===== config.mk =====
export PLATFORM = ihp-sg13g2
export DESIGN_NAME = imem_loader
export DESIGN_NICKNAME = d
export VERILOG_FILES = /design/src/rtl/imem_loader_pkg.sv /design/src/rtl/imem_loader_uart_rx.sv /design/src/rtl/imem_loader.sv
export SDC_FILE = /design/constraint.sdc
export NUM_CORES = 1
export LEC_CHECK = 0
export BUFFER_PORTS_ARGS = -buffer_cell sg13g2_buf_2
export CAP_MARGIN = 15
export CELL_PAD_IN_SITES_DETAIL_PLACEMENT = 0
export CELL_PAD_IN_SITES_GLOBAL_PLACEMENT = 2
export CORE_ASPECT_RATIO = 1.5
export CORE_UTILIZATION = 41
export DETAILED_ROUTE_END_ITERATION = 6
export PLACE_DENSITY = 0.93
export RECOVER_POWER = 50
export REMOVE_ABC_BUFFERS = 1
export SYNTH_ARGS = -nofsm -noshare
export SYNTH_HDL_FRONTEND = slang
export SYNTH_SLANG_ARGS = --single-unit

===== constraint.sdc =====
create_clock -name clk -period 2.27 [get_ports clk]
set_input_delay 0.1135 -clock clk [delete_from_list [all_inputs] [get_ports clk]]
set_output_delay 0.1135 -clock clk [all_outputs]
set_load 0.005 [all_outputs]

===== src/rtl/imem_loader_pkg.sv =====
// Shared types and constants for the boot-time imem loader.
// Frame FSM and UART receiver state encodings.
package imem_loader_pkg;

  typedef enum logic [2:0] {
    S_LEN_LO,
    S_LEN_HI,
    S_WORD,
    S_WRITE,
    S_CHECK,
    S_DONE,
    S_ERROR
  } ld_state_e;

  typedef enum logic [1:0] {
    RX_IDLE,
    RX_START,
    RX_DATA,
    RX_STOP
  } rx_state_e;

  localparam int LEN_BYTES  = 2;
  localparam int WORD_BYTES = 4;
  localparam int IDX_W      = 8 * LEN_BYTES;

endpackage


===== src/rtl/imem_loader_uart_rx.sv =====
// 8N1 UART receiver with 2-flop synchronizer.
// Emits a one-cycle byte_valid or frame_err after the stop-bit sample.
module uart_rx
  import imem_loader_pkg::*;
#(
  parameter int CLKS_PER_BIT = 100
) (
  input  logic       clk,
  input  logic       reset,
  input  logic       rx,
  output logic       byte_valid,
  output logic [7:0] byte_data,
  output logic       frame_err
);

  localparam int CNT_W = $clog2(CLKS_PER_BIT);
  localparam logic [CNT_W-1:0] FULL =
    CNT_W'(CLKS_PER_BIT - 1);
  localparam logic [CNT_W-1:0] HALF =
    CNT_W'(CLKS_PER_BIT / 2 - 1);

  rx_state_e        state_q, state_d;
  logic             sync1_q, sync1_d;
  logic             sync2_q, sync2_d;
  logic             prev_q, prev_d;
  logic [CNT_W-1:0] baud_q, baud_d;
  logic [2:0]       bit_q, bit_d;
  logic [7:0]       shift_q, shift_d;
  logic             valid_q, valid_d;
  logic             ferr_q, ferr_d;

  always_comb begin
    sync1_d = rx;
    sync2_d = sync1_q;
    prev_d  = sync2_q;
    state_d = state_q;
    baud_d  = baud_q + 1'b1;
    bit_d   = bit_q;
    shift_d = shift_q;
    valid_d = 1'b0;
    ferr_d  = 1'b0;
    unique case (state_q)
      RX_IDLE: begin
        baud_d = '0;
        if (prev_q && !sync2_q) state_d = RX_START;
      end
      RX_START: begin
        if (baud_q == HALF) begin
          baud_d  = '0;
          bit_d   = '0;
          state_d = sync2_q ? RX_IDLE : RX_DATA;
        end
      end
      RX_DATA: begin
        if (baud_q == FULL) begin
          baud_d  = '0;
          shift_d = {sync2_q, shift_q[7:1]};
          bit_d   = bit_q + 3'd1;
          if (bit_q == 3'd7) state_d = RX_STOP;
        end
      end
      RX_STOP: begin
        if (baud_q == FULL) begin
          baud_d  = '0;
          valid_d = sync2_q;
          ferr_d  = !sync2_q;
          state_d = RX_IDLE;
        end
      end
      default: state_d = RX_IDLE;
    endcase
  end

  always_ff @(posedge clk) begin
    if (reset) begin
      state_q <= RX_IDLE;
      sync1_q <= 1'b1;
      sync2_q <= 1'b1;
      prev_q  <= 1'b1;
      baud_q  <= '0;
      bit_q   <= '0;
      shift_q <= '0;
      valid_q <= 1'b0;
      ferr_q  <= 1'b0;
    end else begin
      state_q <= state_d;
      sync1_q <= sync1_d;
      sync2_q <= sync2_d;
      prev_q  <= prev_d;
      baud_q  <= baud_d;
      bit_q   <= bit_d;
      shift_q <= shift_d;
      valid_q <= valid_d;
      ferr_q  <= ferr_d;
    end
  end

  assign byte_valid = valid_q;
  assign byte_data  = shift_q;
  assign frame_err  = ferr_q;

endmodule


===== src/rtl/imem_loader.sv =====
// Boot image loader: UART frame -> imem writes, holds CPU in reset
// until a checksum-verified image has been written.
module imem_loader
  import imem_loader_pkg::*;
#(
  parameter int CLKS_PER_BIT = 100,
  parameter int ADDR_W       = 8,
  parameter int IMEM_WORDS   = 256
) (
  input  logic              clk,
  input  logic              reset,
  input  logic              rx,
  output logic              imem_we,
  output logic [ADDR_W-1:0] imem_addr,
  output logic [31:0]       imem_wdata,
  output logic              cpu_reset,
  output logic              done,
  output logic              error
);

  logic       byte_valid;
  logic [7:0] byte_data;
  logic       frame_err;

  uart_rx #(
    .CLKS_PER_BIT(CLKS_PER_BIT)
  ) u_rx (
    .clk       (clk),
    .reset     (reset),
    .rx        (rx),
    .byte_valid(byte_valid),
    .byte_data (byte_data),
    .frame_err (frame_err)
  );

  ld_state_e         state_q, state_d;
  logic [IDX_W-1:0]  len_q, len_d;
  logic [IDX_W-1:0]  idx_q, idx_d;
  logic [31:0]       asm_q, asm_d;
  logic [7:0]        chk_q, chk_d;
  logic [1:0]        bcnt_q, bcnt_d;
  logic              we_q, we_d;
  logic [ADDR_W-1:0] addr_q, addr_d;
  logic [31:0]       wdata_q, wdata_d;
  logic              done_q, done_d;
  logic              err_q, err_d;
  logic              cpu_rst_q, cpu_rst_d;
  logic [IDX_W-1:0]  n_len;

  assign n_len = {byte_data, len_q[7:0]};

  always_comb begin
    state_d = state_q;
    len_d   = len_q;
    idx_d   = idx_q;
    asm_d   = asm_q;
    chk_d   = chk_q;
    bcnt_d  = bcnt_q;
    we_d    = 1'b0;
    addr_d  = addr_q;
    wdata_d = wdata_q;
    unique case (state_q)
      S_LEN_LO: begin
        if (byte_valid) begin
          len_d   = {8'h00, byte_data};
          state_d = S_LEN_HI;
        end
      end
      S_LEN_HI: begin
        if (byte_valid) begin
          len_d = n_len;
          if (n_len == '0)
            state_d = S_CHECK;
          else if (32'(n_len) > IMEM_WORDS)
            state_d = S_ERROR;
          else
            state_d = S_WORD;
        end
      end
      S_WORD: begin
        if (byte_valid) begin
          asm_d  = {byte_data, asm_q[31:8]};
          chk_d  = chk_q ^ byte_data;
          bcnt_d = bcnt_q + 2'd1;
          if (bcnt_q == 2'(WORD_BYTES - 1)) begin
            state_d = S_WRITE;
            we_d    = 1'b1;
            addr_d  = ADDR_W'(idx_q);
            wdata_d = asm_d;
          end
        end
      end
      S_WRITE: begin
        idx_d   = idx_q + 1'b1;
        state_d = (idx_d == len_q) ? S_CHECK : S_WORD;
      end
      S_CHECK: begin
        if (byte_valid)
          state_d = (byte_data == chk_q) ? S_DONE : S_ERROR;
      end
      S_DONE, S_ERROR: ;
      default: state_d = S_ERROR;
    endcase
    // A bad stop bit aborts the load unless already terminal.
    if (frame_err && state_q != S_DONE && state_q != S_ERROR) begin
      state_d = S_ERROR;
      we_d    = 1'b0;
    end
    done_d    = (state_d == S_DONE);
    err_d     = (state_d == S_ERROR);
    cpu_rst_d = (state_d != S_DONE);
  end

  always_ff @(posedge clk) begin
    if (reset) begin
      state_q   <= S_LEN_LO;
      len_q     <= '0;
      idx_q     <= '0;
      asm_q     <= '0;
      chk_q     <= '0;
      bcnt_q    <= '0;
      we_q      <= 1'b0;
      addr_q    <= '0;
      wdata_q   <= '0;
      done_q    <= 1'b0;
      err_q     <= 1'b0;
      cpu_rst_q <= 1'b1;
    end else begin
      state_q   <= state_d;
      len_q     <= len_d;
      idx_q     <= idx_d;
      asm_q     <= asm_d;
      chk_q     <= chk_d;
      bcnt_q    <= bcnt_d;
      we_q      <= we_d;
      addr_q    <= addr_d;
      wdata_q   <= wdata_d;
      done_q    <= done_d;
      err_q     <= err_d;
      cpu_rst_q <= cpu_rst_d;
    end
  end

  assign imem_we    = we_q;
  assign imem_addr  = addr_q;
  assign imem_wdata = wdata_q;
  assign cpu_reset  = cpu_rst_q;
  assign done       = done_q;
  assign error      = err_q;

endmodule


==> impl.org, run 1 <==
** Die
- Die width :: 178 um
- Die Area :: 44200 sq um
- Initial Util :: 41.6%
- Core area :: 30100 sq um
- Number of placement rows :: 56
- The design received a total of 0 well taps at floorplan.
- Top-level port count :: 47
- The floorplan step set the die height to 249 um.

** Global routing
- In the global route stage, overall resource usage came out at 6.56%.
- Wire length of the first global-routing pass :: 33900 um
- Pin count of the biggest net entering global routing :: 17
- Number of antenna violations at the first check in global routing :: 0
- Number of global-route vias before repair :: 5331
- Grt ovf :: 0

** Yosys
- Combinational family with the most area after synthesis :: simple AND/OR/NAND/NOR gates
- For this run, the number of Yosys warnings is 1.
- A synthesized cell averages 16.6 sq um.
- After Yosys synthesis, and, or, nand and nor cells account for 22.6% of the synthesized area.
- Compound-cell area share of the yosys netlist :: 9.53%
- The netlist uses 35 different library cells.
- XOR/XNOR share of the synthesized area :: 6.15%
- Share of synthesized area spent on multiplexers :: 1.46%
- The cell area that synthesis handed to floorplanning was 12500 sq um.
- Count of state elements after synthesis :: 138
- For this run, the register share of the synthesized area comes to 54.0%.
- Cell count after synthesis :: 754

** Critical path
- Traced cell by cell, the critical path runs through nand4_1 -> nor4_1 -> mux2_1 -> a221oi_1 -> nand4_1 -> a221oi_1.
- CP Buf/Inv Count :: 0
- Among cell families on the critical path, the largest total delay comes from simple AND/OR/NAND/NOR gates.
- The number of cells on the worst reg-to-reg path is 6.
- Required time reported for the critical path endpoint :: 2.49 ns
- Crit path depth :: 6
- Setup slack on the worst reg-to-reg path comes out at 0.34 ns.
- STA classifies the critical path endpoint as a register.
- The worst setup path is launched from a register.
- Slowest stage cell on the critical path :: sg13g2_nand4_1
- For this run, the slowest stage of the critical path takes 0.34 ns.
- The setup path with the least slack is of type register to register.
- In this run the worst path has a maximum fanout of 8.
- Critical path data arrival time :: 2.15 ns

** Detailed routing
- Per-cell routed wire length :: 20.9 um
- Overall routed net length :: 20500 um
- Number of vias per cell :: 5.39
- First-pass iteration count of the detailed router :: 5
- Detailed-route via count :: 5289
- Number of violations reported at the end of detailed-routing iteration 0 :: 218
- The detail route stage leaves a number of antenna-violating nets equal to 0.
- After detailed routing, the number of remaining DRC violations is 0.

** STA
- Setup violations remaining at the end of the flow were counted as 0.
- Peak Freq :: 519 MHz
- Number of max-slew violations in the final report :: 0
- On the final layout, the worst clock skew is 0.0198 ns.
- Pins over their fanout limit :: 1
- Headroom to the max-slew limit came out at 85.5%.
- Worst Max-Slew Pin Slew :: 0.364 ns
- In the finished design, the share of the clock period the worst path needs comes to 84.9%.
- The number of hold-slack violations in the final timing report came to 0.
- Setup repair after global routing missed its margin :: no
- Counting I/O delays and the setup requirement, the final critical path takes 1.93 ns.

** Placement
- Routability cong. :: 0.440
- Final HPWL from detailed placement :: 15200 um
- Port buffer count :: 46
- In this run the cell area measured after placement is 13600 sq um.

** Pwr
- Power Dens Cells :: 420 nW/um^2
- Net switching is 14.9% of the power.
- Clock network fraction of design power :: 47.1%
- Combinational logic burns 1.0% of the power.
- Static leakage power :: 1010 nW
- Internal power :: 5.40 mW
- Maximum VDD drop :: 21.6 mV
- Net switching power of the design :: 0.944 mW
- Proportion of power drawn by flip-flops and latches :: 51.9%
- Total power for the finished layout comes to 6.34 mW.

** Clock network
- The number of clock buffers added by TritonCTS is 49.
- The clock tree synthesis step divided the H-tree into 5 levels.
- The later pin in the worst-skew pair is clocked with a latency of 0.38 ns.
- The number of hold buffers added after CTS was 1.
- Post-CTS setup-driven buffer insertion count :: 0
- In this run, post-CTS repair resized a total of 0 instances.
- TritonCTS built the clock tree.
- Counting every sink on the clock net gives 138.
- Clock transition at the registers of the reported paths :: 0.03 ns
- Buffer depth of the longest clock path :: 3
- The tree is rooted in a sg13g2_buf_8.

** Cells and area
- For this run, the share of the core covered by cells in the final layout is 50.2%.
- Diode count :: 0
- Relative to the synthesized area, the layout overhead comes to 20.6%.
- Of the cells placed in the final design, the portion with a size suffix greater than 1 is 5.70%.
- Final net count :: 977
- Cell area after layout :: 15100 sq um

** Worst hold path
- Along the worst hold path, the cell count comes to 3.
- The min-delay analysis places its worst path in the category input pin to register.

** Job
- The tool flagged a number of max-cap violations equal to 0.

** Outcome
- Result of the run :: finished, violations left
- The final reports fail on fanout limit.
[tightest hold or removal path: stages]
cell and delay (ns):
sg13g2_buf_1 0.17, sg13g2_buf_1 0.14, sg13g2_a21oi_1 0.05
[cells in the mapped netlist]
master | number | area share, %
sg13g2_nand2_1 | 186 | 11
sg13g2_inv_1 | 14 | 0.61
sg13g2_nor4_2 | 1 | 0.17
sg13g2_or4_1 | 4 | 0.46
sg13g2_nand2b_1 | 11 | 0.80
sg13g2_nor4_1 | 5 | 0.44
sg13g2_a22oi_1 | 1 | 0.087
sg13g2_and3_1 | 2 | 0.20
sg13g2_nand4_1 | 12 | 1.0
sg13g2_and2_1 | 9 | 0.65
sg13g2_buf_16 | 2 | 0.73
sg13g2_buf_2 | 6 | 0.44
sg13g2_mux2_2 | 1 | 0.16
sg13g2_nor2b_1 | 7 | 0.51
sg13g2_nand3_1 | 24 | 1.7
sg13g2_buf_8 | 8 | 1.5
sg13g2_o21ai_1 | 19 | 1.4
sg13g2_or2_1 | 7 | 0.51
sg13g2_a21oi_2 | 1 | 0.12
sg13g2_and3_2 | 1 | 0.10
sg13g2_and4_1 | 5 | 0.58
sg13g2_dfrbpq_1 | 138 | 54
sg13g2_xor2_1 | 32 | 3.7
sg13g2_a221oi_1 | 3 | 0.35
sg13g2_buf_1 | 50 | 2.9
sg13g2_a21oi_1 | 102 | 7.4
sg13g2_or3_1 | 2 | 0.20
sg13g2_xnor2_1 | 21 | 2.4
sg13g2_nand3b_1 | 4 | 0.41
sg13g2_nor2_1 | 47 | 2.7
sg13g2_nor3_1 | 16 | 1.2
sg13g2_tiehi | 1 | 0.058
sg13g2_nor2_2 | 1 | 0.087
sg13g2_mux2_1 | 9 | 1.3
sg13g2_a21o_1 | 2 | 0.20
[stage by stage]
step / worst slack, ns / cells / hold WS (ns) / setup TNS, ns
4_1_cts: 0.334 / 982 / 0.0921 / 0
3_3_place_gp: 0.409 / 922 / 0.271 / 0
6_report: 0.342 / 982 / 0.171 / 0
5_1_grt: 0.217 / 982 / 0.190 / 0
3_5_place_dp: 0.360 / 922 / 0.270 / 0
2_1_floorplan: -0.472 / 825 / 0.163 / -18.40
[power groups by stage]
stage	logic (mW)	registers (mW)	clock network, mW
floorplan	0.0275	3.32	0
global placement	0.0587	3.32	0
detailed placement	0.0587	3.32	0
CTS	0.0598	3.29	3.03
global route	0.0727	3.29	3.17
finish	0.0622	3.29	2.99
[worst paths after layout]
| kind | end | startpoint |
|---|---|---|
| worst max register to register | done | idx_q[4] |
| worst min-delay path | len_q[2] | reset |
| worst min register to register | u_rx.frame_err | u_rx.prev_d |
| worst max-delay path | done | idx_q[4] |
[cell families (layout without fill, tap and decap cells)]
| kind of cell | after synthesis | count (layout) |
|---|---|---|
| buffers and inverters | 80 | 171 |
| xor gates and xnor gates | 53 | 53 |
| and+or+nand+nor | 344 | 344 |
| AOI/OAI and AO/OA | 128 | 128 |
| DFF | 138 | 138 |
| muxes | 10 | 10 |
| other | 1 | 138 |
[sequential cells by signal, indices dropped and copies added (netlist names), 2 cells and up]
signal and cells:
imem_wdata 32, asm_q 24, idx_q 16, len_q 16, chk_q 8, imem_addr 8
u_rx.byte_data 8, u_rx.baud_q 7, state_q 3, u_rx.bit_q 3, bcnt_q 2, u_rx.state_q 2
[per-layer routing]
metal	wire [um]	global-route usage (%)	vias to the layer above
Metal1	-	-	2913
Metal4	338	0.0302	0
Metal3	7650	8.81	59
Metal2	12600	18.4	2317
Metal5	0	0	-
[layout make-up]
cell class | count | area, sq um
Inverter | 14 | 76.2
Sequential cell | 138 | 6760
Clock buffer | 49 | 1500
Timing Repair Buffer | 98 | 724
Tie cell | 138 | 1000
Clock inverter | 10 | 54.4
Fill cell | 1752 | 15000
Multi-Input combinational cell | 535 | 4970
[placed cells by master (no fill, tap or decap), types with 2 or more instances in the layout]
cell type and count:
sg13g2_o21ai_1 19, sg13g2_dfrbpq_1 138, sg13g2_buf_16 16, sg13g2_nor3_1 16, sg13g2_mux2_1 9, sg13g2_or3_1 2
sg13g2_nor2_1 47, sg13g2_buf_2 2, sg13g2_nand3b_1 4, sg13g2_inv_1 24, sg13g2_and3_1 2, sg13g2_nand3_1 24
sg13g2_tiehi 138, sg13g2_a21oi_1 102, sg13g2_nand2b_1 11, sg13g2_buf_1 95, sg13g2_a21o_1 2, sg13g2_buf_8 33
sg13g2_nor4_1 5, sg13g2_xor2_1 32, sg13g2_nand4_1 12, sg13g2_and4_1 5, sg13g2_xnor2_1 21, sg13g2_or4_1 4
sg13g2_and2_1 9, sg13g2_nand2_1 186, sg13g2_nor2b_1 7, sg13g2_or2_1 7, sg13g2_a221oi_1 3
Power figures use the tool's default switching activity.
==> run 2, diff against run 1 <==
--- a/config.mk
+++ b/config.mk
@@ -5,14 +5,15 @@
 export SDC_FILE = /design/constraint.sdc
 export NUM_CORES = 1
 export LEC_CHECK = 0
+export ABC_AREA = 1
 export BUFFER_PORTS_ARGS = -buffer_cell sg13g2_buf_2
 export CAP_MARGIN = 15
 export CELL_PAD_IN_SITES_DETAIL_PLACEMENT = 0
 export CELL_PAD_IN_SITES_GLOBAL_PLACEMENT = 2
 export CORE_ASPECT_RATIO = 1.5
-export CORE_UTILIZATION = 41
+export CORE_UTILIZATION = 36
 export DETAILED_ROUTE_END_ITERATION = 6
-export PLACE_DENSITY = 0.93
+export PLACE_DENSITY = 0.89
 export RECOVER_POWER = 50
 export REMOVE_ABC_BUFFERS = 1
 export SYNTH_ARGS = -nofsm -noshare
==> constraint.sdc (replaced) <==
create_clock -name clk -period 1.6 [get_ports clk]
set_input_delay 0.08 -clock clk [delete_from_list [all_inputs] [get_ports clk]]
set_output_delay 0.08 -clock clk [all_outputs]
set_load 0.005 [all_outputs]
==> run 2 against run 1 <==
- the flow finishes with violations (fanout limit, setup timing)
- sequential share of layout area rose by 0.12 points
- power rose by 46%
- critical path depth rose by 6
- setup slack got worse by 0.53 ns
- via count fell by 1.3%
- non-clock buffer count rose by 43
- sequential power rose by 44%
==> impl.org, run 2 <==
** Critical path
- STA puts the critical path data arrival time at 2.04 ns.
- Cell class contributing the biggest share of worst-path delay :: simple AND/OR/NAND/NOR gates
- Worst Path Class, Setup :: register to register
- For the worst flop-to-flop path, the logic depth is 12.
- In this design, the stage delay of the slowest critical-path cell is 0.18 ns.
- Cell chain of the critical path :: nand3_1 -> nor3_2 -> nand4_1 -> nor3_2 -> nand3_1 -> nor3_2 -> xnor2_1 -> xor2_1 -> nand4_1 -> nand2_2 -> buf_1 -> nand2_1
- R2R Setup Slk :: -0.19 ns
- CP dominant cell by count :: sg13g2_nor3_2
- Origin of the critical flop-to-flop path :: idx_q[1]
- Among all stages on the critical path, the largest delay is contributed by sg13g2_dfrbpq_1.
- R2R Path End :: cpu_reset
- Along the worst path, the maximum fanout reaches 3.
- The worst setup path is launched from a register.
- For the worst setup path, the data required time is 1.85 ns.
- CP Buf/Inv Count :: 1
- Kind of end point of the critical path :: register

** Pwr
- Internal power comes to 7.78 mW.
- Switching part of the total power :: 15.9%
- Static leakage power :: 1130 nW
- In this run, flip-flops and latches consume 51.3% of the power.
- Net switching power of the design :: 1.47 mW
- Clock network fraction of design power :: 45.8%
- In this run, the combinational gates consume 2.9% of the power.
- The worst-case IR drop observed on VDD is 31.8 mV.
- For this design the ratio of total power to cell area is 615 nW/um^2.

** Placement
- Detailed placement ended at an HPWL of 14800 um.
- Post-Place Setup Slack :: -0.234 ns
- Port buffer count :: 46
- The congestion estimate from routability-driven global placement came to 0.458.
- Total placed cells including tap cells :: 979
- Summing all placed instances gives a cell area of 13500 sq um.

** Cells and area
- Cell area after layout :: 15000 sq um
- Layout overhead on the synthesized area :: 28.5%
- The finished layout holds 1042 standard cells, fillers aside.
- In the final layout, the share of cells above drive strength 1 is 6.91%.
- The top cell types in the final layout, fill and taps aside, are 138 x sg13g2_dfrbpq_1, 138 x sg13g2_tiehi, 134 x sg13g2_buf_1.
- For this run, the post-layout net count is 1037.
- At the end of the flow the core is filled with cells to 46.7%.
- Diode count :: 0
- Flip-flop count of the largest register, all copies and words added :: 32

** Yosys
- Largest area contributor in the netlist :: sg13g2_dfrbpq_1
- Counting instances in the post-synthesis netlist gives the leading cell types as 138 x sg13g2_dfrbpq_1, 124 x sg13g2_nand2_1, 117 x sg13g2_inv_1, 102 x sg13g2_o21ai_1, 76 x sg13g2_a21oi_1.
- The top cell type by area accounts for 57.7% of the synthesized area.
- For this run, the number of Yosys warnings is 1.
- Sequential share of the synthesized area :: 57.7%
- Number of different library cells in the post-synthesis netlist :: 26
- Cells taking the most area after synthesis :: sg13g2_dfrbpq_1 58%, sg13g2_o21ai_1 7.9%, sg13g2_nand2_1 7.7%
- Cell area after synthesis :: 11700 sq um
- Syn avg cell area :: 15.7 sq um
- Count of state elements after synthesis :: 138
- Cell count after synthesis :: 747
- Among all flip-flop cells after synthesis, the most frequent one is sg13g2_dfrbpq_1.
- Yosys instantiated no cell more often than sg13g2_dfrbpq_1.

** Die
- The floorplan has 58 rows.
- Num tapcells :: 0
- The floorplan step defined a core boundary enclosing 32200 sq um.
- In this run the vertical extent of the chip is 256 um.
- Top-level port count :: 47
- Initial Util :: 36.4%
- Die Area :: 46600 sq um
- Die width :: 182 um

** Clock network
- The clock tree synthesis step divided the H-tree into 5 levels.
- TritonCTS built the clock tree.
- Clock transition at the registers of the reported paths :: 0.03 ns
- Buffer depth of the longest clock path :: 3
- TritonCTS Buffers :: 49
- For the worst-skew pair, the clock arrives at the later sink with an insertion delay of 0.37 ns.
- The cell sitting at the root of the clock tree is a sg13g2_buf_8.
- CTS saw 138 sinks.

** Global routing
- Pin count of the biggest net entering global routing :: 17
- The initial antenna violation count is 0.
- Global routing used 5.98% of the available tracks.
- The first global-routing pass estimated 32600 um of wire.
- The total overflow left after global routing is 0.
- The via count of the first global-routing pass came to 5384.

** STA
- Setup violations remaining at the end of the flow were counted as 5.
- Setup repair after global routing could not meet its margin everywhere.
- The smallest clock period supported by the final layout is computed as 1.79 ns.
- Worst clock skew :: 0.0172 ns
- The number of max-fanout violations in the final report came to 1.
- In the post-route analysis, the smallest setup slack over all paths is -0.193 ns.
- Share of the cycle needed by the critical path after routing :: 112%
- Number of max-slew violations in the final report :: 0
- For this run, the top clock speed supported by timing is 558 MHz.
- The number of hold-slack violations in the final timing report was 0.
- Relative max-transition margin :: 89.6%
- For the pin with the worst max-slew slack, the measured transition is 0.260 ns.

** Job
- MaxCap Viol Count :: 0

** Worst hold path
- End of the worst hold path :: imem_we
- Worst hold path startpoint :: reset
- Worst min-delay path category :: input pin to register
- Cells on Worst Hold Path :: 4

** Detailed routing
- In this run, the number of DRC markers left after iteration 0 of detailed routing was 204.
- Overall routed net length :: 20000 um
- In the routed design, unresolved DRC markers number 0.
- Number of vias per cell :: 5.01
- Dividing the detail-routed wire length by the instance count gives 19.2 um.
- Before antenna repair, the detailed router went through 4 iterations.
- Number of antenna-violating nets in the routed design :: 0
- Detailed-route via count :: 5221

** Outcome
- The checks that failed: fanout limit, setup timing.
- Result of the run :: finished, violations left
[run 2: per-stage QoR]
step	total power, mW	hold WS (ns)	TNS, ns
floorplan	4.97	0.133	-23.99
global placement	5.05	0.242	-0.730
detailed placement	5.05	0.246	-1.02
CTS	9.32	0.0455	-1.09
global route	9.53	0.0714	-2.30
finish	9.25	0.0652	-0.882
[run 2: worst max path at each step]
stage	endpoint	slack [ns]	start	cells past startpoint
2_1_floorplan	imem_addr[0]	-0.49	state_q[1]	8
3_3_place_gp	error	-0.17	idx_q[2]	12
3_5_place_dp	done	-0.23	idx_q[0]	18
4_1_cts	done	-0.24	idx_q[1]	15
5_1_grt	done	-0.44	idx_q[2]	15
6_report	cpu_reset	-0.19	idx_q[1]	12
[run 2: power by group through the flow]
stage / clock network [mW] / logic (mW) / registers (mW)
global route: 4.48 / 0.307 / 4.75
global placement: 0 / 0.264 / 4.78
floorplan: 0 / 0.193 / 4.77
detailed placement: 0 / 0.262 / 4.78
CTS: 4.31 / 0.266 / 4.75
finish: 4.24 / 0.266 / 4.74
[run 2: repair_timing]
item | 4_1_cts | 5_1_grt
hold buffers | 1 | 0
resized for setup | 7 | 6
setup buffers | 2 | 1
pin swaps | 3 | 2
endpoints found under the hold margin | 1 | 0
cloned | 0 | 0
endpoints found under the setup margin | 5 | 7
[run 2: kinds of logic after synthesis]
kind of cell	Yosys count	share of synthesized area [%]
simple gates	240	16.6
xor+xnor	22	2.73
other cells	1	0.0620
flops	138	57.7
buf+inv	159	8.24
compound gates	187	14.7
[run 2: per-layer routing]
layer	global-route usage, %	vias up	part of all wire, %	routed length, um
Metal1	-	2955	-	-
Metal2	16.5	2226	59	11800
Metal4	0	0	1.9	378
Metal3	8.36	40	39	7830
Metal5	0	-	0	0
[run 2: worst reg2reg max path, stage by stage, from the launching register on]
cell,delay (ns)
sg13g2_dfrbpq_1,0.18
sg13g2_nand3_1,0.13
sg13g2_nor3_2,0.11
sg13g2_nand4_1,0.16
sg13g2_nor3_2,0.13
sg13g2_nand3_1,0.16
sg13g2_nor3_2,0.14
sg13g2_xnor2_1,0.15
sg13g2_xor2_1,0.15
sg13g2_nand4_1,0.17
sg13g2_nand2_2,0.07
sg13g2_buf_1,0.07
sg13g2_nand2_1,0.04
[run 2: layout make-up]
| type | count | area [sq um] |
|---|---|---|
| Multi-Input combinational cell | 449 | 4020 |
| Inverter | 117 | 640 |
| Clock buffer | 49 | 1500 |
| Timing Repair Buffer | 141 | 1070 |
| Clock inverter | 10 | 54.4 |
| Tie cell | 138 | 1000 |
| Fill cell | 1993 | 17200 |
| Sequential cell | 138 | 6760 |
==> run 3, diff against run 2 <==
==> constraint.sdc (replaced) <==
create_clock -name clk -period 1.6 [get_ports clk]
set_input_delay 0 -clock clk [delete_from_list [all_inputs] [get_ports clk]]
set_output_delay 0 -clock clk [all_outputs]
set_load 0.005 [all_outputs]
==> run 3 against run 2 <==
- the run still ends with fanout limit, setup timing unresolved
- sequential share of layout area down 0.25 points
- sequential cell count stayed put
- global-route usage is 0.053 points higher
- cell count rose by 0.19%
- via count is essentially flat
- non-clock buffer count up 2
- critical path depth did not move
- critical path type unchanged
- sequential power barely moved
- register-to-register slack hardly changed
- highest routed layer unchanged
- hold slack improved by 0.099 ns
==> impl.org, run 3 (synthesized netlist as in run 2, its figures left out) <==
** Clock network
- TritonCTS Buffers :: 49
- The tree is rooted in a sg13g2_buf_8.
- Clock sink count :: 138
- Buffer depth of the longest clock path :: 3
- Clock latency on the worst-skew pair, taken at its later pin, is 0.37 ns.
- In this run the number of H-tree levels came out at 5.
- TritonCTS built the clock tree.
- Clock transition at the registers of the reported paths :: 0.03 ns

** Die
- Num tapcells :: 0
- Die boundary height :: 256 um
- In this run the core area contains 58 standard-cell rows.
- Die width :: 182 um
- In this run the count of I/O pins placed on the die edge is 47.
- The die covers 46600 sq um.
- Core area :: 32200 sq um
- Initial Util :: 36.4%

** STA
- On the final layout, the worst clock skew is 0.0182 ns.
- The number of hold-slack violations in the final timing report came to 0.
- Setup repair after global routing could not meet its margin everywhere.
- The number of max-fanout violations in the final report came to 1.
- Relative max-transition margin :: 81.1%
- Setup violations remaining at the end of the flow were counted as 5.
- The max-slew violation total from the final report came to 0.
- Worst Max-Slew Pin Slew :: 0.474 ns
- Static timing analysis puts the maximum clock frequency at 554 MHz.
- Counting I/O delays and the setup requirement, the final critical path takes 1.80 ns.
- Share of the cycle needed by the critical path after routing :: 113%
- Final setup slack of the worst path :: -0.205 ns

** Worst hold path
- The min-delay analysis places its worst path in the category input pin to register.
- Cells on Worst Hold Path :: 3

** Cells and area
- Diode count :: 0
- The library cell used most frequently in the layout, excluding fill and tap cells, is sg13g2_tiehi.
- Layout cell share with drive strength beyond 1 :: 7.76%
- Most used cells in the layout excluding fill and tap cells :: 138 x sg13g2_tiehi, 137 x sg13g2_dfrbpq_1, 128 x sg13g2_buf_1
- Flip-flop count of the largest register, all copies and words added :: 32
- Final net count :: 1039
- The area growth from synthesis to layout is 29.3%.
- After routing the design area is 15100 sq um.

** Critical path
- Measured in cells, the most critical reg-to-reg path has a length of 12.
- The worst setup path is of the register to register kind.
- Highest fanout seen on the critical path :: 3
- The worst setup path is launched from a register.
- Data on the critical path is required at its endpoint by 1.84 ns.
- Kind of end point of the critical path :: register
- At the worst endpoint, the arrival time is 2.04 ns.

** Detailed routing
- Metal3 Wirelength :: 7760 um
- Drt drc :: 0
- Topmost layer with routed signal wires :: Metal4
- After detailed routing, the average wire length per cell comes to 19.3 um.
- After detailed routing, the Metal4 layer carries 433 um of wire.
- Number of antenna-violating nets in the routed design :: 0
- The detailed router put a total of 11900 um of wire on Metal2.
- After detailed routing, the number of vias per cell comes to 5.00.
- The first detailed-routing pass ran for 4 iterations.
- The routed design has 20100 um of wire.
- Number of violations reported at the end of detailed-routing iteration 0 :: 187
- The routed layout has 5223 vias.

** Placement
- The HPWL after detailed placement is 15000 um.
- Summing all placed instances gives a cell area of 13600 sq um.
- Port buffer count :: 46
- At the end of routability-driven placement, the weighted congestion stood at 0.458.
- Post-Place Setup Slack :: -0.259 ns

** Outcome
- Result of the run :: finished, violations left
- Violations in the final reports :: fanout limit, setup timing

** Global routing
- GRT Resource Usage Total :: 6.03%
- Number of antenna violations at the first check in global routing :: 0
- The via count of the first global-routing pass was 5455.
- Grt ovf :: 0
- Wire length of the first global-routing pass :: 33100 um
- Entering global routing, the biggest net connects 17 pins.

** Pwr
- Total power of the final layout :: 9.26 mW
- Power Dens Cells :: 612 nW/um^2
- The worst-case IR drop observed on VDD is 6.52 mV.
- The analysis attributes to cell leakage a power of 1130 nW.

** Job
- Across the run, the number of max-cap violations was 0.
[run 3: cell types whose count changed in the layout (fill, tap and decap cells not counted), sizes merged]
cell	previous run	this run
buf	189	190
dlygate4sd3	1	2
[run 3: final timing paths]
check / endpoint / slack (ns) / start
worst max-delay path: done / -0.20 / idx_q[0]
worst min register to register: u_rx.prev_d / 0.27 / u_rx.sync1_q
worst min-delay path: u_rx.sync1_q / 0.16 / rx
worst max register to register: done / -0.20 / idx_q[0]
[run 3: repair_timing]
item                       4_1_cts  5_1_grt
hold buffers                     2        0
setup endpoints to repair        5        8
setup buffers                    3        1
pin swaps                        0        2
resized for setup                5       10
hold endpoints to repair         6        0
[run 3: power breakdown]
group	internal [mW]	switching, mW
Clock	2.98	1.26
Sequential	4.72	0.0273
Combinational	0.0869	0.189
[run 3: critical path, cell delays in order (launching register included)]
cell and delay (ns):
sg13g2_dfrbpq_2 0.19, sg13g2_nand3_1 0.12, sg13g2_nor3_2 0.11, sg13g2_nand4_1 0.13, sg13g2_buf_2 0.11, sg13g2_nor3_2 0.10, sg13g2_nand3_1 0.15, sg13g2_nor3_2 0.14
sg13g2_xnor2_1 0.13, sg13g2_xor2_1 0.15, sg13g2_nand4_1 0.16, sg13g2_nand2_2 0.07, sg13g2_nor2b_2 0.11
[run 3: cell type report]
type,instances,area [sq um]
Clock buffer,49,1500
Clock inverter,10,54.4
Fill cell,1981,17100
Inverter,117,642
Multi-Input combinational cell,449,4010
Sequential cell,138,6760
Tie cell,138,1000
Timing Repair Buffer,143,1160
[run 3: layer usage]
| metal | vias up | track usage, % |
|---|---|---|
| Metal2 | 2209 | 16.4 |
| Metal4 | 0 | 0.154 |
| Metal5 | - | 0 |
| Metal1 | 2972 | - |
| Metal3 | 42 | 8.47 |
[run 3: metrics by stage]
step / hold WS [ns] / util [%] / std cells / setup TNS [ns]
finish: 0.165 / 47.0 / 1044 / -0.951
CTS: 0.163 / 47.1 / 1044 / -1.14
global route: 0.121 / 47.0 / 1044 / -2.40
detailed placement: 0.175 / 42.1 / 980 / -1.08
floorplan: 0.0527 / - / 842 / -23.91
global placement: 0.165 / 42.1 / 980 / -0.646
